The PDK used here is ASAP7 with modified .lib files: the timing, capacitance and power values were changed, while the .lef, .gds and wire RC files are unchanged. All results below are for the modified .lib, and differ from what the original PDK gives.

$ cat src/rtl/similarity_argmax.sv
// similarity_argmax: tracks best/second-best float32 class scores per sweep and hands one result record downstream
module similarity_argmax #(
    parameter int HV_DATA_WIDTH = 32,
    parameter int IDX_WIDTH     = 4,
    parameter int CNT_WIDTH     = 8
) (
    input  logic                     clk,
    input  logic                     reset,
    input  logic                     sim_valid,
    input  logic                     sim_first,
    input  logic                     sim_last,
    input  logic [IDX_WIDTH-1:0]     sim_index,
    input  logic [HV_DATA_WIDTH-1:0] sim_data,
    output logic                     sim_ready,
    output logic                     result_valid,
    input  logic                     result_ready,
    output logic [IDX_WIDTH-1:0]     best_index,
    output logic [HV_DATA_WIDTH-1:0] best_score,
    output logic [IDX_WIDTH-1:0]     second_index,
    output logic [HV_DATA_WIDTH-1:0] second_score,
    output logic [CNT_WIDTH-1:0]     result_count,
    output logic                     nan_seen,
    output logic                     proto_err
);
    typedef enum logic [1:0] {S_IDLE, S_ACCUM, S_RESULT} state_t;

    localparam logic [HV_DATA_WIDTH-1:0] MSB_ONLY = {1'b1, {(HV_DATA_WIDTH-1){1'b0}}};
    localparam logic [HV_DATA_WIDTH-1:0] NEG_INF  = HV_DATA_WIDTH'(32'hFF80_0000);

    // Maps a float onto an unsigned key whose order is the float total order, with -0 folded onto +0
    function automatic logic [HV_DATA_WIDTH-1:0] order_key(input logic [HV_DATA_WIDTH-1:0] x);
        logic [HV_DATA_WIDTH-1:0] n;
        n = (x == MSB_ONLY) ? '0 : x;
        return n[HV_DATA_WIDTH-1] ? ~n : (n ^ MSB_ONLY);
    endfunction

    state_t                   state, state_next;
    logic                     accept, restart, apply, is_nan, beats_best, beats_second;
    logic [IDX_WIDTH-1:0]     base_best_index, base_second_index, best_index_next, second_index_next;
    logic [HV_DATA_WIDTH-1:0] base_best_score, base_second_score, best_score_next, second_score_next;
    logic [CNT_WIDTH-1:0]     base_count, count_next;
    logic                     nan_next, proto_err_next;

    assign accept  = sim_valid && sim_ready;
    assign restart = accept && sim_first;
    assign apply   = accept && (sim_first || state == S_ACCUM);
    assign is_nan  = (&sim_data[30:23]) && (|sim_data[22:0]);

    // FSM next state and handshake outputs
    always_comb begin
        state_next   = state;
        sim_ready    = state != S_RESULT;
        result_valid = state == S_RESULT;
        case (state)
            S_IDLE:   if (restart) state_next = sim_last ? S_RESULT : S_ACCUM;
            S_ACCUM:  if (accept && sim_last) state_next = S_RESULT;
            S_RESULT: if (result_ready) state_next = S_IDLE;
            default:  state_next = S_IDLE;
        endcase
    end

    // Ranking update: a first beat starts from a cleared record, otherwise from the held one
    always_comb begin
        base_best_score   = restart ? NEG_INF : best_score;
        base_best_index   = restart ? '1 : best_index;
        base_second_score = restart ? NEG_INF : second_score;
        base_second_index = restart ? '1 : second_index;
        base_count        = restart ? '0 : result_count;
        beats_best        = order_key(sim_data) > order_key(base_best_score);
        beats_second      = order_key(sim_data) > order_key(base_second_score);
        best_score_next   = base_best_score;
        best_index_next   = base_best_index;
        second_score_next = base_second_score;
        second_index_next = base_second_index;
        count_next        = base_count;
        nan_next          = restart ? 1'b0 : nan_seen;
        proto_err_next    = proto_err | (accept && (sim_first ? state == S_ACCUM : state == S_IDLE));
        if (apply && is_nan) nan_next = 1'b1;
        if (apply && !is_nan) begin
            count_next = (base_count == '1) ? base_count : base_count + 1'b1;
            if (beats_best) begin
                second_score_next = base_best_score;
                second_index_next = base_best_index;
                best_score_next   = sim_data;
                best_index_next   = sim_index;
            end else if (beats_second) begin
                second_score_next = sim_data;
                second_index_next = sim_index;
            end
        end
    end

    // State register
    always_ff @(posedge clk) begin
        if (reset) state <= S_IDLE;
        else       state <= state_next;
    end

    // Result record registers
    always_ff @(posedge clk) begin
        if (reset) begin
            best_score   <= NEG_INF;
            best_index   <= '1;
            second_score <= NEG_INF;
            second_index <= '1;
            result_count <= '0;
            nan_seen     <= 1'b0;
            proto_err    <= 1'b0;
        end else begin
            best_score   <= best_score_next;
            best_index   <= best_index_next;
            second_score <= second_score_next;
            second_index <= second_index_next;
            result_count <= count_next;
            nan_seen     <= nan_next;
            proto_err    <= proto_err_next;
        end
    end
endmodule
$ cat config.mk
export PLATFORM = asap7
export DESIGN_NAME = similarity_argmax
export DESIGN_NICKNAME = d
export VERILOG_FILES = /design/src/rtl/similarity_argmax.sv
export SDC_FILE = /design/constraint.sdc
export NUM_CORES = 1
export LEC_CHECK = 0
export BC_NLDM_LIB_FILES = /design/modified/asap7sc7p5t_AO_RVT_FF_nldm_211120.lib /design/modified/asap7sc7p5t_INVBUF_RVT_FF_nldm_220122.lib /design/modified/asap7sc7p5t_OA_RVT_FF_nldm_211120.lib /design/modified/asap7sc7p5t_SIMPLE_RVT_FF_nldm_211120.lib /design/modified/asap7sc7p5t_SEQ_RVT_FF_nldm_220123.lib
export BUFFER_PORTS_ARGS = -buffer_cell BUFx2_ASAP7_75t_R
export CORE_AREA = 1 1 18.7 18.9
export CORNER = BC
export DETAILED_ROUTE_END_ITERATION = 16
export DIE_AREA = 0 0 19.7 19.9
export GPL_TIMING_DRIVEN = 0
export PLACE_DENSITY = 0.66
export SLEW_MARGIN = 20
export SYNTH_ARGS = -nofsm -noshare
export SYNTH_HDL_FRONTEND = slang
export SYNTH_SLANG_ARGS = --single-unit
$ cat constraint.sdc
# times in ps, capacitances in fF
create_clock -name clk -period 810 [get_ports clk]
set_input_delay 243 -clock clk [delete_from_list [all_inputs] [get_ports clk]]
set_output_delay 243 -clock clk [all_outputs]
set_load 0.5 [all_outputs]
$ cat asap7_excerpts/config.mk
# Some lines of asap7/config.mk
# The design's config.mk overrides what is set with ?=.
export DONT_USE_CELLS          = *x1p*_ASAP7* *xp*_ASAP7*
export DONT_USE_CELLS          += SDF* ICG*
export IO_PLACER_H             ?= M4
export IO_PLACER_V             ?= M5
export PLACE_DENSITY ?= 0.60
export MIN_ROUTING_LAYER       ?= M2
export MIN_CLK_ROUTING_LAYER   ?= M4
export MAX_ROUTING_LAYER       ?= M7
$ cat asap7_excerpts/tech.lef
# Some lines of asap7/lef/asap7_tech_1x_201209.lef
LAYER M2
  TYPE ROUTING ;
  DIRECTION HORIZONTAL ;
  WIDTH 0.018 ;
  PITCH 0.045 0.036 ;
END M2
LAYER M3
  TYPE ROUTING ;
  DIRECTION VERTICAL ;
  PITCH 0.036 ;
  WIDTH 0.018 ;
END M3
LAYER M4
  TYPE ROUTING ;
  DIRECTION HORIZONTAL ;
  PITCH 0.048 ;
  WIDTH 0.024 ;
END M4
LAYER M5
  TYPE ROUTING ;
  DIRECTION VERTICAL ;
  PITCH 0.048 ;
  WIDTH 0.024 ;
END M5
LAYER M6
  TYPE ROUTING ;
  DIRECTION HORIZONTAL ;
  PITCH 0.064 ;
  WIDTH 0.032 ;
END M6
LAYER M7
  TYPE ROUTING ;
  DIRECTION VERTICAL ;
  PITCH 0.064 ;
  WIDTH 0.032 ;
  TYPE ROUTING ;
  DIRECTION VERTICAL ;
END M7
# Some lines of asap7/lef/asap7sc7p5t_28_R_1x_220121a.lef
SITE asap7sc7p5t
  CLASS CORE ;
  SIZE 0.054 BY 0.270 ;
END asap7sc7p5t
$ cat asap7_excerpts/setRC.tcl
# Some lines of asap7/setRC.tcl
# Resistance in kohm and capacitance in fF, per um of wire. Final timing uses extracted values instead.
set_layer_rc -layer M2 -resistance 4.62311E-02 -capacitance 1.84542E-01
set_layer_rc -layer M3 -resistance 3.63251E-02 -capacitance 1.53955E-01
set_layer_rc -layer M4 -resistance 2.03083E-02 -capacitance 1.89434E-01
set_layer_rc -layer M5 -resistance 1.93005E-02 -capacitance 1.71593E-01
set_layer_rc -layer M6 -resistance 1.18619E-02 -capacitance 1.76146E-01
set_layer_rc -layer M7 -resistance 1.25311E-02 -capacitance 1.47030E-01
set_wire_rc -signal -resistance 3.23151E-02 -capacitance 1.73323E-01
set_wire_rc -clock -resistance 5.13971E-02 -capacitance 1.44549E-01
$ cat asap7_excerpts/modified/cells.lib
/* modified .lib (not the original values) */
/* An excerpt, not the whole library; the values are the modified ones that the flow read. Cells:
   for some kinds of gate, the type with the most instances after synthesis (run 1). It also covers
   part of the worst setup path after layout (run 1). Delay tables are given for some arcs of that
   path, cut to the rows and columns near its slews and loads. Of an arc's conditions, only those
   that set its delay on the path are kept. Further tables are examples, with their first few index
   points only. All files have the units and conditions of the first. Other cells, attributes and
   tables are omitted. */
/* /design/modified/asap7sc7p5t_AO_RVT_FF_nldm_211120.lib (modified) */
library (asap7sc7p5t_AO_RVT_FF_nldm_211120) {
  delay_model : table_lookup;
  capacitive_load_unit (1,ff);
  leakage_power_unit : "1pW";
  time_unit : "1ps";
  voltage_unit : "1V";
  input_threshold_pct_fall : 50;
  input_threshold_pct_rise : 50;
  nom_voltage : 0.77;
  output_threshold_pct_fall : 50;
  output_threshold_pct_rise : 50;
  slew_lower_threshold_pct_fall : 10;
  slew_lower_threshold_pct_rise : 10;
  slew_upper_threshold_pct_fall : 90;
  slew_upper_threshold_pct_rise : 90;
  lu_table_template (delay_template_7x7_x1) {
    variable_1 : input_net_transition;
    variable_2 : total_output_net_capacitance;
  }
  cell (AO21x1_ASAP7_75t_R) {
    area : 0.08748;
    leakage_power () {
      value : 80.3748;
    }
    pin (Y) {
      direction : output;
      function : "(A1 * A2) + (B)";
    }
    pin (A1) {
      direction : input;
      capacitance : 0.613808;
      rise_capacitance : 0.613808;
      fall_capacitance : 0.605481;
    }
    pin (A2) {
      direction : input;
      capacitance : 0.627831;
      rise_capacitance : 0.627831;
      fall_capacitance : 0.627661;
    }
    pin (B) {
      direction : input;
      capacitance : 0.628118;
      rise_capacitance : 0.62055;
      fall_capacitance : 0.628118;
    }
  }
  cell (AOI21x1_ASAP7_75t_R) {
    area : 0.11664;
    pin (Y) {
      direction : output;
      function : "(!A1 * !B) + (!A2 * !B)";
      timing () {
        related_pin : "B";
        timing_sense : negative_unate;
        timing_type : combinational;
        when : "(A1 * !A2)";
        cell_rise (delay_template_7x7_x1) {
          index_1 ("10, 20");
          index_2 ("0.36, 0.72");
          values ( \
            "5.47402, 6.15032", \
            "6.87949, 7.78212" \
          );
        }
      }
    }
    pin (A1) {
      direction : input;
      capacitance : 1.22739;
      rise_capacitance : 1.21105;
      fall_capacitance : 1.22739;
    }
    pin (A2) {
      direction : input;
      capacitance : 1.07887;
      rise_capacitance : 1.07795;
      fall_capacitance : 1.07887;
    }
    pin (B) {
      direction : input;
      capacitance : 1.2292;
      rise_capacitance : 1.2292;
      fall_capacitance : 1.22674;
    }
  }
}
/* /design/modified/asap7sc7p5t_INVBUF_RVT_FF_nldm_220122.lib (modified) */
library (asap7sc7p5t_INVBUF_RVT_FF_nldm_211120) {
  lu_table_template (delay_template_7x7_x1) {
    variable_1 : input_net_transition;
    variable_2 : total_output_net_capacitance;
  }
  power_lut_template (power_template_7x7_x1) {
    variable_1 : input_transition_time;
    variable_2 : total_output_net_capacitance;
  }
  cell (BUFx2_ASAP7_75t_R) {
    area : 0.0729;
    leakage_power () {
      value : 87.8484;
    }
    pin (Y) {
      direction : output;
      function : "A";
      timing () {
        related_pin : "A";
        timing_sense : positive_unate;
        timing_type : combinational;
        cell_fall (delay_template_7x7_x1) {
          index_1 ("5, 10");
          index_2 ("5.76, 11.52");
          values ( \
            "15.5368, 21.0904", \
            "16.825, 22.377" \
          );
        }
      }
      internal_power () {
        related_pin : "A";
        rise_power (power_template_7x7_x1) {
          index_1 ("5, 10, 20");
          index_2 ("1.44, 2.88, 5.76");
          values ( \
            "0.182499, 0.190827, 0.199667", \
            "0.177036, 0.184288, 0.192703", \
            "0.172398, 0.177465, 0.181972" \
          );
        }
      }
    }
    pin (A) {
      direction : input;
      capacitance : 0.484715;
      rise_capacitance : 0.484715;
      fall_capacitance : 0.484433;
    }
  }
  cell (INVx1_ASAP7_75t_R) {
    area : 0.04374;
    leakage_power () {
      value : 21.2005;
    }
    pin (Y) {
      direction : output;
      function : "!A";
      timing () {
        related_pin : "A";
        timing_sense : negative_unate;
        timing_type : combinational;
        cell_rise (delay_template_7x7_x1) {
          index_1 ("5, 10");
          index_2 ("0.72, 1.44, 2.88");
          values ( \
            "3.75808, 5.18704, 7.98518", \
            "4.82754, 6.40386, 9.18939" \
          );
        }
      }
    }
    pin (A) {
      direction : input;
      capacitance : 0.499113;
      rise_capacitance : 0.499085;
      fall_capacitance : 0.499113;
    }
  }
}
/* /design/modified/asap7sc7p5t_OA_RVT_FF_nldm_211120.lib (modified) */
library (asap7sc7p5t_OA_RVT_FF_nldm_211120) {
  lu_table_template (delay_template_7x7_x1) {
    variable_1 : input_net_transition;
    variable_2 : total_output_net_capacitance;
  }
  cell (OA211x2_ASAP7_75t_R) {
    area : 0.11664;
    pin (Y) {
      direction : output;
      function : "(A1 * B * C) + (A2 * B * C)";
      timing () {
        related_pin : "A2";
        timing_sense : positive_unate;
        timing_type : combinational;
        cell_rise (delay_template_7x7_x1) {
          index_1 ("20, 40");
          index_2 ("2.88, 5.76, 11.52");
          values ( \
            "15.9878, 18.9299, 24.084", \
            "18.6155, 21.6121, 26.8022" \
          );
        }
      }
    }
    pin (A1) {
      direction : input;
      capacitance : 0.351758;
      rise_capacitance : 0.348815;
      fall_capacitance : 0.351758;
    }
    pin (A2) {
      direction : input;
      capacitance : 0.370772;
      rise_capacitance : 0.370544;
      fall_capacitance : 0.370772;
    }
    pin (B) {
      direction : input;
      capacitance : 0.284061;
      rise_capacitance : 0.284061;
      fall_capacitance : 0.279689;
    }
    pin (C) {
      direction : input;
      capacitance : 0.29072;
      rise_capacitance : 0.29072;
      fall_capacitance : 0.285442;
    }
  }
  cell (OA21x2_ASAP7_75t_R) {
    area : 0.10206;
    leakage_power () {
      value : 117.209;
    }
    pin (Y) {
      direction : output;
      function : "(A1 * B) + (A2 * B)";
    }
    pin (A1) {
      direction : input;
      capacitance : 0.401932;
      rise_capacitance : 0.396578;
      fall_capacitance : 0.401932;
    }
    pin (A2) {
      direction : input;
      capacitance : 0.421519;
      rise_capacitance : 0.421519;
      fall_capacitance : 0.421474;
    }
    pin (B) {
      direction : input;
      capacitance : 0.413609;
      rise_capacitance : 0.413609;
      fall_capacitance : 0.409014;
    }
  }
}
/* /design/modified/asap7sc7p5t_SIMPLE_RVT_FF_nldm_211120.lib (modified) */
library (asap7sc7p5t_SIMPLE_RVT_FF_nldm_250407) {
  lu_table_template (delay_template_7x7) {
    variable_1 : input_net_transition;
    variable_2 : total_output_net_capacitance;
  }
  power_lut_template (power_template_7x7) {
    variable_1 : input_transition_time;
    variable_2 : total_output_net_capacitance;
  }
  cell (AND2x2_ASAP7_75t_R) {
    area : 0.08748;
    cell_leakage_power : 94.1312;
    leakage_power () {
      value : 94.1312;
    }
    pin (Y) {
      direction : output;
      function : "(A * B)";
      timing () {
        related_pin : "A";
        timing_sense : positive_unate;
        timing_type : combinational;
        cell_fall (delay_template_7x7) {
          index_1 ("5, 10, 20");
          index_2 ("1.44, 2.88, 5.76");
          values ( \
            "11.3875, 13.1247, 16.0778", \
            "12.6971, 14.4345, 17.3911", \
            "15.2581, 16.9963, 19.9561" \
          );
        }
      }
    }
    pin (A) {
      direction : input;
      capacitance : 0.367593;
      rise_capacitance : 0.367593;
      fall_capacitance : 0.360253;
    }
    pin (B) {
      direction : input;
      capacitance : 0.375057;
      rise_capacitance : 0.37449;
      fall_capacitance : 0.375057;
    }
  }
  cell (MAJx2_ASAP7_75t_R) {
    area : 0.13122;
    cell_leakage_power : 93.9919;
    leakage_power () {
      value : 93.9919;
    }
    pin (Y) {
      direction : output;
      function : "(A * B) + (A * C) + (B * C)";
      timing () {
        related_pin : "A";
        timing_sense : positive_unate;
        timing_type : combinational;
        cell_rise (delay_template_7x7) {
          index_1 ("5, 10");
          index_2 ("1.44, 2.88, 5.76");
          values ( \
            "14.9038, 17.2096, 21.1541", \
            "16.1991, 18.5013, 22.4363" \
          );
        }
      }
    }
    pin (A) {
      direction : input;
      capacitance : 0.59408;
      rise_capacitance : 0.59408;
      fall_capacitance : 0.593805;
    }
    pin (B) {
      direction : input;
      capacitance : 1.12563;
      rise_capacitance : 1.11569;
      fall_capacitance : 1.12563;
    }
    pin (C) {
      direction : input;
      capacitance : 0.969354;
      rise_capacitance : 0.967059;
      fall_capacitance : 0.969354;
    }
  }
  cell (NAND2x1_ASAP7_75t_R) {
    area : 0.08748;
    cell_leakage_power : 54.7671;
    leakage_power () {
      value : 54.7671;
    }
    pin (Y) {
      direction : output;
      function : "(!A) + (!B)";
      timing () {
        related_pin : "A";
        timing_sense : negative_unate;
        timing_type : combinational;
        cell_rise (delay_template_7x7) {
          index_1 ("5, 10");
          index_2 ("0.72, 1.44");
          values ( \
            "5.42846, 6.83004", \
            "6.57579, 7.98574" \
          );
        }
      }
    }
    pin (A) {
      direction : input;
      capacitance : 0.722917;
      rise_capacitance : 0.722917;
      fall_capacitance : 0.700358;
    }
    pin (B) {
      direction : input;
      capacitance : 0.723969;
      rise_capacitance : 0.72289;
      fall_capacitance : 0.723969;
    }
  }
  cell (NOR2x1_ASAP7_75t_R) {
    area : 0.08748;
    cell_leakage_power : 60.0935;
    leakage_power () {
      value : 60.0935;
    }
    pin (Y) {
      direction : output;
      function : "(!A * !B)";
      timing () {
        related_pin : "A";
        timing_sense : negative_unate;
        timing_type : combinational;
        cell_rise (delay_template_7x7) {
          index_1 ("5, 10");
          index_2 ("0.72, 1.44");
          values ( \
            "5.49154, 7.02048", \
            "6.47794, 8.05568" \
          );
        }
      }
    }
    pin (A) {
      direction : input;
      capacitance : 0.893341;
      rise_capacitance : 0.863255;
      fall_capacitance : 0.893341;
    }
    pin (B) {
      direction : input;
      capacitance : 0.905436;
      rise_capacitance : 0.905436;
      fall_capacitance : 0.903829;
    }
  }
  cell (OR3x1_ASAP7_75t_R) {
    area : 0.08748;
    cell_leakage_power : 62.6138;
    leakage_power () {
      value : 62.6138;
    }
    pin (Y) {
      direction : output;
      function : "(A) + (B) + (C)";
      timing () {
        related_pin : "B";
        timing_sense : positive_unate;
        timing_type : combinational;
        cell_fall (delay_template_7x7) {
          index_1 ("10, 20");
          index_2 ("2.88, 5.76");
          values ( \
            "20.5851, 26.2064", \
            "22.2625, 27.8838" \
          );
        }
      }
    }
    pin (A) {
      direction : input;
      capacitance : 0.568715;
      rise_capacitance : 0.568715;
      fall_capacitance : 0.567646;
    }
    pin (B) {
      direction : input;
      capacitance : 0.533473;
      rise_capacitance : 0.52327;
      fall_capacitance : 0.533473;
    }
    pin (C) {
      direction : input;
      capacitance : 0.562253;
      rise_capacitance : 0.550852;
      fall_capacitance : 0.562253;
    }
  }
  cell (XNOR2x2_ASAP7_75t_R) {
    area : 0.16038;
    cell_leakage_power : 126.579;
    leakage_power () {
      value : 126.579;
    }
    pin (Y) {
      direction : output;
      function : "(A * B) + (!A * !B)";
      timing () {
        related_pin : "B";
        timing_sense : negative_unate;
        timing_type : combinational;
        when : "!A";
        cell_fall (delay_template_7x7) {
          index_1 ("20, 40");
          index_2 ("1.44, 2.88");
          values ( \
            "15.4954, 16.9463", \
            "16.9754, 18.413" \
          );
        }
      }
      internal_power () {
        related_pin : "B";
        rise_power (power_template_7x7) {
          index_1 ("5, 10, 20");
          index_2 ("1.44, 2.88");
          values ( \
            "0.858444, 0.871992", \
            "0.850243, 0.86298", \
            "0.845272, 0.858263" \
          );
        }
      }
    }
    pin (A) {
      direction : input;
      capacitance : 1.0606;
      rise_capacitance : 1.05431;
      fall_capacitance : 1.0606;
    }
    pin (B) {
      direction : input;
      capacitance : 0.994053;
      rise_capacitance : 0.994053;
      fall_capacitance : 0.899853;
    }
  }
}
/* /design/modified/asap7sc7p5t_SEQ_RVT_FF_nldm_220123.lib (modified) */
library (asap7sc7p5t_SEQ_RVT_FF_nldm_220123) {
  lu_table_template (delay_template_7x7) {
    variable_1 : input_net_transition;
    variable_2 : total_output_net_capacitance;
  }
  power_lut_template (passive_power_template_7x1) {
    variable_1 : input_transition_time;
  }
  cell (DFFHQNx1_ASAP7_75t_R) {
    area : 0.2916;
    leakage_power () {
      value : 158.233;
    }
    pin (QN) {
      direction : output;
      function : "IQN";
      timing () {
        related_pin : "CLK";
        timing_sense : non_unate;
        timing_type : rising_edge;
        cell_rise (delay_template_7x7) {
          index_1 ("5, 10");
          index_2 ("0.72, 1.44, 2.88");
          values ( \
            "23.6284, 25.9603, 29.773", \
            "24.7295, 27.0335, 30.8505" \
          );
        }
      }
    }
    pin (CLK) {
      direction : input;
      capacitance : 0.339307;
      rise_capacitance : 0.336342;
      fall_capacitance : 0.339307;
      internal_power () {
        when : "(!D * !QN)";
        fall_power (passive_power_template_7x1) {
          index_1 ("5, 10, 20");
          values ( \
            "0.788333, 0.78197, 0.776306" \
          );
        }
      }
    }
    pin (D) {
      direction : input;
      capacitance : 0.403878;
      rise_capacitance : 0.403878;
      fall_capacitance : 0.402516;
    }
    ff (IQN,IQNN) {
      clocked_on : "CLK";
      next_state : "!D";
    }
  }
}
# results with the modified .lib
The excerpt's cells in the synthesized netlist (run 1)
Instances and area: BUFx2 (number 117, area of all instances 8.529 sq um); XNOR2x2 (number 115, area of all instances 18.444 sq um); INVx1 (number 115, area of all instances 5.030 sq um); DFFHQNx1 (number 84, area of all instances 24.494 sq um); AND2x2 (number 81, area of all instances 7.086 sq um); OA21x2 (number 78, area of all instances 7.961 sq um); AO21x1 (number 67, area of all instances 5.861 sq um); OR3x1 (number 65, area of all instances 5.686 sq um); NAND2x1 (number 56, area of all instances 4.899 sq um); OA211x2 (number 30, area of all instances 3.499 sq um); NOR2x1 (number 30, area of all instances 2.624 sq um); AOI21x1 (number 15, area of all instances 1.750 sq um); MAJx2 (number 5, area of all instances 0.656 sq um); types not in the excerpt (32) (number 342, area of all instances 42.530 sq um); all cells (number 1200, area of all instances 139.049 sq um).

Slew, load and delay along the final worst setup path (run 1)
With extracted wires. A load is pins plus wire; the timer also models wire resistance, so a delay can differ from the table's value at that load.

Path type: input-to-reg. Arrival at the input port: 243.0 ps.

Arcs: BUFx2 (arc A->Y, transitions fall->fall, wire delay to the input 0.0 ps, input slew 0.1 ps, load capacitance 6.93 fF, cell delay 13.8 ps, output arrival 256.8 ps); OR4x1 (arc B->Y, transitions fall->fall, wire delay to the input 3.3 ps, input slew 20.4 ps, load capacitance 1.46 fF, cell delay 22.6 ps, output arrival 282.7 ps); OR5x1 (arc E->Y, transitions fall->fall, wire delay to the input 0.2 ps, input slew 10.6 ps, load capacitance 1.59 fF, cell delay 27.3 ps, output arrival 310.3 ps); OR3x1 (arc B->Y, transitions fall->fall, wire delay to the input 0.4 ps, input slew 12.5 ps, load capacitance 5.72 fF, cell delay 25.5 ps, output arrival 336.1 ps); OAI21x1 (arc A1->Y, transitions fall->rise, wire delay to the input 1.4 ps, input slew 27.0 ps, load capacitance 4.90 fF, cell delay 15.5 ps, output arrival 353.0 ps); BUFx2 (arc A->Y, transitions rise->rise, wire delay to the input 0.2 ps, input slew 23.1 ps, load capacitance 12.74 fF, cell delay 25.3 ps, output arrival 378.4 ps); BUFx3 (arc A->Y, transitions rise->rise, wire delay to the input 1.5 ps, input slew 35.6 ps, load capacitance 12.77 fF, cell delay 22.5 ps, output arrival 402.4 ps); XNOR2x2 (arc B->Y, transitions rise->fall, wire delay to the input 3.3 ps, input slew 26.5 ps, load capacitance 1.36 fF, cell delay 15.9 ps, output arrival 421.6 ps); AND2x2 (arc A->Y, transitions fall->fall, wire delay to the input 0.1 ps, input slew 4.7 ps, load capacitance 0.58 fF, cell delay 10.3 ps, output arrival 431.9 ps); OR5x1 (arc E->Y, transitions fall->fall, wire delay to the input 0.0 ps, input slew 4.0 ps, load capacitance 1.70 fF, cell delay 26.9 ps, output arrival 458.8 ps); OR5x1 (arc A->Y, transitions fall->fall, wire delay to the input 0.2 ps, input slew 12.9 ps, load capacitance 1.30 fF, cell delay 22.1 ps, output arrival 481.1 ps); AOI21x1 (arc B->Y, transitions fall->rise, wire delay to the input 0.1 ps, input slew 11.1 ps, load capacitance 0.68 fF, cell delay 6.2 ps, output arrival 487.5 ps); AO21x2 (arc A2->Y, transitions rise->rise, wire delay to the input 0.1 ps, input slew 7.2 ps, load capacitance 9.27 fF, cell delay 17.7 ps, output arrival 505.2 ps); OA211x2 (arc A2->Y, transitions rise->rise, wire delay to the input 0.9 ps, input slew 23.2 ps, load capacitance 2.95 fF, cell delay 16.4 ps, output arrival 522.6 ps); BUFx3 (arc A->Y, transitions rise->rise, wire delay to the input 0.1 ps, input slew 9.2 ps, load capacitance 6.57 fF, cell delay 14.1 ps, output arrival 536.8 ps); OA222x2 (arc B1->Y, transitions rise->rise, wire delay to the input 1.0 ps, input slew 13.9 ps, load capacitance 1.13 fF, cell delay 16.1 ps, output arrival 553.9 ps); BUFx2 (arc A->Y, transitions rise->rise, wire delay to the input 0.2 ps, input slew 6.3 ps, load capacitance 0.47 fF, cell delay 9.3 ps, output arrival 563.3 ps).

Arrival time: 563.4 ps. Required time: 840.4 ps. Path slack: 277.1 ps.

# results with the modified .lib
==> metrics.txt, run 1 <==
placed cell count=1451; DRC violations left=0; detail-routed net length per standard cell=3.20 um; xor/xnor cell area share of the yosys netlist=15.7%; CTS root buffer=BUFx4_ASAP7_75t_R; leading post-synthesis cells by cell area=DFFHQNx1_ASAP7_75t_R (18%), XNOR2x2_ASAP7_75t_R (13%), BUFx2_ASAP7_75t_R (6.1%); sort of element at the start of the critical path=input pin; die height=19.9 um; count of hold-fix buffers inserted at cts=0; sequence of cells on the critical path=BUFx2 > OR4x1 > OR5x1 > OR3x1 > OAI21x1 > BUFx2 > BUFx3 > XNOR2x2 > AND2x2 > OR5x1 > OR5x1 > AOI21x1 > AO21x2 > OA211x2 > BUFx3 > OA222x2 > BUFx2; critical path start-end classification=in -> reg; number of failing setup endpoints in the final timing report=0; Detail Placement HPWL=3740 um; CTS Sinks=84; number of iterations in the first detailed-routing pass=4; share of the synthesized area in the top cell type=17.6%; maximum fanout along the worst path=10; crit path buf inv count=5; antenna cell count=0; mean instance size in the synthesized netlist=0.116 um2; kind of cell adding the most delay to the critical path=simple AND/OR/NAND/NOR gates; time the worst path needs with I/O delays and setup=533 ps; non-filler instance count after layout=1467; clk slew on worst S/H paths=13 ps; register bit total from synthesis=84; count of unique library cells instantiated by Yosys=45; Final Cycle Share=65.8%; minimum hold slack=32.2 ps; fmax=1.88 GHz; tightest slew margin relative to the limit=85.4%; CP required=840 ps; unrepaired setup endpoints after global routing=false; Core Area=315 um2; worst hold path type=reg -> reg; number of nets with antenna violations after routing=0; Critical Path End Type=flop; synthesized instance count=1200; number of nets in the finished design=1372; post-synthesis share of cell area spent on full adders, half adders and majority gates=0.472%; Fillers=1795; total I/O pin count=126; Final Max Slew Viols=0; drt total wl=4690 um; Via-to-Cell Ratio=8.56; worst-path cell with the longest stage delay=OR5x1_ASAP7_75t_R; Hold Vio Cnt, Final=0; Area Growth Syn to Fin=10.1%; simple logic cell fraction of the synthesized area=27.2%; max-cap check violation count=0; final RePlAce weighted congestion=0.652; status=finished, final reports clean; M4 wire length=566 um; CP max stage delay=27 ps; post-route M2 wirelength=1640 um; syn_nets=1242; CTS Buf Count=9; sequential cell area fraction in the yosys report=17.6%; largest net degree at the start of global routing=14; total number of yosys warnings=1; combinational family with the most area after synthesis=compound AO/OA/AOI/OAI gates; number of H-tree levels=3; Fin Clk Skew=3.03 ps; summed negative setup slack over all endpoints=0 ps; post-cts sizing count=0; Max Used Layer=M7; clock tree from TritonCTS=built; combined global-route utilization of all metal layers=14.1%; remaining global-route overflow=0; number of placement rows=66; via count of the first global-routing pass=10700; vias after detailed routing=12600; Post-CTS Setup Bufs=0; proportion of layout cells with a drive suffix above 1=50.3%; complex-gate fraction of the synthesized area=27.6%; initial drt markers=349; buffer levels on the longest clock path=2; area of the die=392 um2; power per cell area=3390 nW/um2; Seq. cell area=24.5 um2; fraction of registers with async set/reset=0%; first-pass GRT wire length=6560 um; crit path DAT=563 ps; Leakage=0.104 uW; Most used DFF post-synth=DFFHQNx1_ASAP7_75t_R; Post-Synthesis Cell Area=139 um2; multi-input logic area=98.6 um2; latest clock arrival within the worst-skew pair=38 ps; cell type with the highest aggregate area in the netlist=DFFHQNx1_ASAP7_75t_R; Port Buffer Count=119; width of the die=19.7 um; actual slew at the worst max-slew pin=46.8 ps; initial cell density of the core=44.2%; M3 wire len=2340 um; highest ir drop seen on vdd=881 uV
power by group:
| part | switching [uW] | internal (uW) | total, uW | leakage, uW |
|---|---|---|---|---|
| combinational | 123 | 122 | 245 | 0.0892 |
| sequential | 9.51 | 185 | 195 | 0.0135 |
| clock | 45.8 | 32.9 | 78.7 | 0.00113 |
registers in the layout, indices dropped and copies added, names as in the netlist:
name,cells
nan_seen,1
best_index,4
second_score,32
state,2
best_score,32
second_index,4
proto_err,1
result_count,8
synthesized netlist by cell type, drive strengths merged (10+ instances only):
library cell and n:
XNOR2 116, OA21 78, OR3 65, AND3 81, OR2 18, OAI21 15
AOI21 15, OA222 25, AO21 68, NOR2 30, AND5 10, OA211 30
OAI22 11, AND4 32, AO22 10, DFFHQN 84, NAND2 56, XOR2 20
BUF 136, AND2 81, OR4 18, AO32 11, INV 117, AO221 11
cell usage in the layout, fill, tap and decap left out, types with 32 or more instances in the layout:
cell / instances
AND4x1_ASAP7_75t_R: 32
NAND2x1_ASAP7_75t_R: 56
XNOR2x2_ASAP7_75t_R: 115
AND2x2_ASAP7_75t_R: 81
DFFHQNx1_ASAP7_75t_R: 84
BUFx2_ASAP7_75t_R: 237
INVx1_ASAP7_75t_R: 115
OR3x1_ASAP7_75t_R: 65
OA21x2_ASAP7_75t_R: 78
AO21x1_ASAP7_75t_R: 67
AND3x1_ASAP7_75t_R: 81
metrics by stage:
stage / utilization [%] / setup WS [ps] / total power [uW] / instance area, um2
after floorplan: - / 299 / 392 / 139
after global placement: 48.2 / 243 / 440 / 152
after detailed placement: 48.2 / 244 / 442 / 152
after CTS: 48.7 / 285 / 515 / 153
after global routing: 48.7 / 277 / 531 / 153
final: 48.7 / 277 / 519 / 153
cell families after synthesis:
group | count (synthesis)
xor gates and xnor gates | 136
AOI/OAI and AO/OA | 314
and+or+nand+nor | 408
DFF | 84
buffers and inverters | 253
adders and majority gates | 5
routing by layer:
| layer | global-route usage (%) | vias to the layer above |
|---|---|---|
| M7 | 0.219 | - |
| M6 | 0 | 2 |
| M5 | 2.79 | 2 |
| M4 | 3.31 | 120 |
| M3 | 30.1 | 1040 |
| M2 | 31.4 | 6936 |
| M1 | - | 4460 |
worst min-delay path, stage by stage (launching register included):
cell                  delay, ps
DFFHQNx1_ASAP7_75t_R         28
OA21x2_ASAP7_75t_R            9
NOR2x1_ASAP7_75t_R            4
cell type report:
class	instances	area share [%]
multi-input cells	863	64.4
flip-flops and latches	84	16.0
plain buffers	136	7.04
repair buffers	119	5.67
inverters	117	3.37
well taps	132	2.51
clock buffers	13	0.876
clock inverters	3	0.143
path summary, 6_finish.rpt:
path / slack, ps / start / end / depth (start not counted)
worst max register to register: 464 / best_score[12] / second_score[21] / 16
worst min register to register: 32 / result_count[7] / result_count[7] / 2
worst max-delay path: 277 / sim_data[16] / second_score[21] / 17
worst min-delay path: 32 / result_count[7] / result_count[7] / 2
Power figures use the tool's default switching activity.
==> inputs of run 2 (changes only) <==
PLACE_DENSITY = 0.69   (was 0.66)
clock period = 470 ps   (was 810 ps; I/O delays follow)
# results with the modified .lib
==> metrics.txt, run 2 (synthesis results as in run 1) <==
post-route M2 wirelength=1610 um; highest ir drop seen on vdd=1740 uV; Hold Vio Cnt, Final=0; clock share of power=15.1%; critical path start-end classification=in -> reg; Final Max Slew Viols=0; number of nets with antenna violations after routing=0; number of iterations in the first detailed-routing pass=4; maximum fanout along the worst path=10; proportion of layout cells with a drive suffix above 1=50.3%; DRC violations left=0; switching component of the power=314 uW; clock tree from TritonCTS=built; non-filler instance count after layout=1467; CTS Sinks=84; slack of the worst reg-to-reg path=121 ps; Detail Placement HPWL=3710 um; placed cell count=1451; Seq. cell area=24.5 um2; status=finished, final reports clean; most frequent cells in the layout=BUFx2_ASAP7_75t_R (236), INVx1_ASAP7_75t_R (115), XNOR2x2_ASAP7_75t_R (115); M4 wire length=702 um; detail-routed net length per standard cell=3.22 um; fmax=2.30 GHz; power per cell area=5820 nW/um2; largest registers=best_score (32), second_score (32), result_count (8); number of failing setup endpoints in the final timing report=0; largest net degree at the start of global routing=17; initial drt markers=315; initial cell density of the core=44.2%; number of H-tree levels=3; drt total wl=4730 um; part of the power in combinational logic=47.3%; Core Area=315 um2; area of the die=392 um2; total I/O pin count=126; M3 wire len=2210 um; CTS root buffer=BUFx4_ASAP7_75t_R; die height=19.9 um; Fillers=1759; post-cts sizing count=0; sort of element at the start of the critical path=input pin; remaining global-route overflow=0; crit path DAT=467 ps; Area Growth Syn to Fin=10.5%; number of placement rows=66; net switching fraction of the power=35.2%; Max Used Layer=M5; CTS Buf Count=9; final RePlAce weighted congestion=0.668; latest clock arrival within the worst-skew pair=39 ps; max-cap check violation count=0; Post-CTS Setup Bufs=0; vias after detailed routing=12700; clk slew on worst S/H paths=15 ps; via count of the first global-routing pass=10900; Leakage=0.104 uW; buffer levels on the longest clock path=2; leading cell type in the layout, fill and taps excluded=BUFx2_ASAP7_75t_R; Reg power frac=37.6%; cell-internal power=579 uW; width of the die=19.7 um; Port Buffer Count=119; first-pass GRT wire length=6580 um; Via-to-Cell Ratio=8.68; actual slew at the worst max-slew pin=50.0 ps; multi-input logic area=98.6 um2; number of nets in the finished design=1372; Critical Path End Type=flop; Fin Clk Skew=3.16 ps; worst hold path type=reg -> reg; CP required=502 ps; final core utilization=48.8%; unrepaired setup endpoints after global routing=false; time the worst path needs with I/O delays and setup=435 ps; combined global-route utilization of all metal layers=14.2%; antenna cell count=0; count of hold-fix buffers inserted at cts=0; tightest slew margin relative to the limit=84.4%; Final Cycle Share=92.6%; summed negative setup slack over all endpoints=0 ps
==> run 2: layout make-up <==
cell class / instances / share of cell area, %
Buffer: 136 / 7.01
Clock buffer: 10 / 0.674
Clock inverter: 6 / 0.655
Inverter: 117 / 3.36
Multi-Input combinational cell: 863 / 64.2
Sequential cell: 84 / 15.9
Tap cell: 132 / 2.51
Timing Repair Buffer: 119 / 5.65
==> run 2: worst max-delay path, stage by stage <==
cell                 delay, ps
BUFx2_ASAP7_75t_R           14
OR4x1_ASAP7_75t_R           23
OR5x1_ASAP7_75t_R           27
OR3x1_ASAP7_75t_R           29
OAI21x1_ASAP7_75t_R         16
BUFx2_ASAP7_75t_R           25
OA21x2_ASAP7_75t_R          12
OA222x2_ASAP7_75t_R         14
AND3x1_ASAP7_75t_R          17
AND4x1_ASAP7_75t_R          21
OA31x2_ASAP7_75t_R          13
OA31x2_ASAP7_75t_R          16
NOR2x1_ASAP7_75t_R          21
NAND3x1_ASAP7_75t_R         19
BUFx2_ASAP7_75t_R           20
OA222x2_ASAP7_75t_R         16
BUFx2_ASAP7_75t_R            9
==> run 2: layer usage <==
metal,vias to the layer above,track usage (%)
M3,1220,28.9
M7,-,0
M6,0,0
M4,162,4.71
M2,6885,31.3
M5,0,3.93
M1,4460,-
==> run 2: power by group through the flow <==
stage	Clock [uW]	Combinational, uW	Sequential, uW
6_report	135	423	336
5_1_grt	143	437	336
4_1_cts	135	418	335
3_5_place_dp	0	416	345
3_3_place_gp	0	413	345
2_1_floorplan	0	336	340
==> run 2: final timing paths <==
check / end / depth (start not counted) / start
setup / recovery: second_score[15] / 17 / sim_data[3]
hold / removal: result_count[7] / 2 / result_count[7]
setup reg to reg: second_score[15] / 16 / best_score[12]
hold reg to reg: result_count[7] / 2 / result_count[7]
==> run 2: stage by stage <==
| step | cell area (um2) | hold slack, ps | worst slack [ps] | total power [uW] |
|---|---|---|---|---|
| global placement | 152 | 30.9 | 1.63 | 758 |
| global route | 154 | 33.3 | 34.1 | 916 |
| CTS | 154 | 31.3 | 43.8 | 888 |
| detailed placement | 152 | 31.0 | 1.32 | 761 |
| finish | 154 | 31.5 | 34.7 | 894 |
| floorplan | 139 | 30.2 | 60.6 | 675 |
==> inputs of run 3 (changes only) <==
--- a/config.mk
+++ b/config.mk
@@ -7,5 +7,5 @@
 export LEC_CHECK = 0
 export BC_NLDM_LIB_FILES = /design/modified/asap7sc7p5t_AO_RVT_FF_nldm_211120.lib /design/modified/asap7sc7p5t_INVBUF_RVT_FF_nldm_220122.lib /design/modified/asap7sc7p5t_OA_RVT_FF_nldm_211120.lib /design/modified/asap7sc7p5t_SIMPLE_RVT_FF_nldm_211120.lib /design/modified/asap7sc7p5t_SEQ_RVT_FF_nldm_220123.lib
-export BUFFER_PORTS_ARGS = -buffer_cell BUFx2_ASAP7_75t_R
+export BUFFER_PORTS_ARGS = -buffer_cell BUFx4_ASAP7_75t_R
 export CORE_AREA = 1 1 18.7 18.9
 export CORNER = BC
==> constraint.sdc (replaced) <==
# times in ps, capacitances in fF
create_clock -name clk -period 470 [get_ports clk]
set_input_delay 141 -clock clk [delete_from_list [all_inputs] [get_ports clk]]
set_output_delay 141 -clock clk [all_outputs]
set_load 1 [all_outputs]
# results with the modified .lib
==> metrics.txt, run 3 (synthesis results as in run 1) <==
CTS Sinks=84; leading cell type in the layout, fill and taps excluded=BUFx4_ASAP7_75t_R; post-placement cell area=155 um2; number of nets in the finished design=1372; final RePlAce weighted congestion=0.677; first-pass GRT wire length=6630 um; clock tree from TritonCTS=built; status=finished, final reports clean; count of hold-fix buffers inserted at cts=0; time the worst path needs with I/O delays and setup=439 ps; detail-routed net length per standard cell=3.24 um; total I/O pin count=126; CTS Buf Count=9; Area Growth Syn to Fin=12.6%; M4 wire length=704 um; vias after detailed routing=12700; M3 usage=29.4%; width of the die=19.7 um; number of failing setup endpoints in the final timing report=0; M3 wire len=2270 um; DRC violations left=0; Final Max Slew Viols=0; routing usage on M4=4.41%; CP required=502 ps; number of H-tree levels=3; initial cell density of the core=44.2%; via count of the first global-routing pass=10800; Detail Placement HPWL=3710 um; Leakage=0.109 uW; post-route M2 wirelength=1610 um; final core utilization=49.8%; latest clock arrival within the worst-skew pair=40 ps; Final Cycle Share=93.3%; sort of element at the start of the critical path=input pin; initial drt markers=336; CTS root buffer=BUFx4_ASAP7_75t_R; maximum fanout along the worst path=10; die height=19.9 um; number of placement rows=66; critical path start-end classification=in -> reg; combined global-route utilization of all metal layers=14.3%; M2 usage=31.8%; antenna cell count=0; number of iterations in the first detailed-routing pass=4; crit path DAT=471 ps; Via-to-Cell Ratio=8.65; number of nets with antenna violations after routing=0; remaining global-route overflow=0; drt total wl=4750 um; GRT busiest layer=M2; Post-CTS Setup Bufs=0; non-filler instance count after layout=1467; Core Area=315 um2; proportion of layout cells with a drive suffix above 1=50.3%; Fin Clk Skew=3.68 ps; largest net degree at the start of global routing=16; power per cell area=5780 nW/um2; buffer levels on the longest clock path=2; Hold Vio Cnt, Final=0; highest ir drop seen on vdd=1840 uV; worst hold path type=reg -> reg; actual slew at the worst max-slew pin=49.6 ps; fmax=2.28 GHz; most frequent cells in the layout=BUFx4_ASAP7_75t_R (128), BUFx2_ASAP7_75t_R (118), INVx1_ASAP7_75t_R (115), XNOR2x2_ASAP7_75t_R (115), DFFHQNx1_ASAP7_75t_R (84); Port Buffer Count=119; clk slew on worst S/H paths=13 ps; tightest slew margin relative to the limit=84.5%; unrepaired setup endpoints after global routing=false; Critical Path End Type=flop; largest registers=best_score (32), second_score (32), result_count (8); max-cap check violation count=0; fin area=157 um2; slack of the worst reg-to-reg path=121 ps; placed cell count=1451; post-cts sizing count=0; area of the die=392 um2
run 3: per-layer routing:
metal	vias to the layer above	part of all wire, %
M1	4460	-
M2	6865	34
M3	1179	48
M4	174	15
M5	8	3.6
M6	6	0.021
M7	-	0.021
run 3: through the flow:
step | setup TNS (ps) | power (uW) | setup WS (ps) | hold slack, ps
after floorplan | 0 | 678 | 60.6 | 30.2
after global placement | -4.37 | 774 | -0.997 | 30.8
after detailed placement | 0 | 777 | 0.421 | 31.7
after CTS | 0 | 899 | 43.1 | 32.0
after global routing | 0 | 925 | 34.7 | 32.6
final | 0 | 905 | 31.4 | 32.0
run 3: path summary, 6_finish.rpt:
check | start | depth (start not counted) | end
max | sim_data[3] | 17 | second_score[15]
min | result_count[7] | 2 | result_count[7]
max reg2reg | best_score[12] | 16 | second_score[15]
min reg2reg | result_count[7] | 2 | result_count[7]
run 3: area by class of cell:
type,count,area [um2]
Buffer,136,10.8
Multi-Input combinational cell,863,98.6
Fill cell,1768,158
Tap cell,132,3.85
Sequential cell,84,24.5
Clock buffer,10,0.991
Clock inverter,6,0.554
Timing Repair Buffer,119,12.1
Inverter,117,5.16
run 3: worst max-delay path: stages:
cell                 delay [ps]
BUFx4_ASAP7_75t_R            16
OR4x1_ASAP7_75t_R            23
OR5x1_ASAP7_75t_R            27
OR3x1_ASAP7_75t_R            29
OAI21x1_ASAP7_75t_R          16
BUFx2_ASAP7_75t_R            26
OA21x2_ASAP7_75t_R           12
OA222x2_ASAP7_75t_R          14
AND3x1_ASAP7_75t_R           19
AND4x1_ASAP7_75t_R           22
OA31x2_ASAP7_75t_R           13
OA31x2_ASAP7_75t_R           16
NOR2x1_ASAP7_75t_R           21
NAND3x1_ASAP7_75t_R          19
BUFx2_ASAP7_75t_R            20
OA222x2_ASAP7_75t_R          16
BUFx2_ASAP7_75t_R             9
run 3: power breakdown:
part | total (uW) | internal (uW) | switching, uW | leakage (uW)
combinational | 440 | 223 | 216 | 0.0942
sequential | 336 | 319 | 16.5 | 0.0135
clock | 130 | 45.6 | 84.4 | 0.00101
total | 905 | 588 | 317 | 0.109
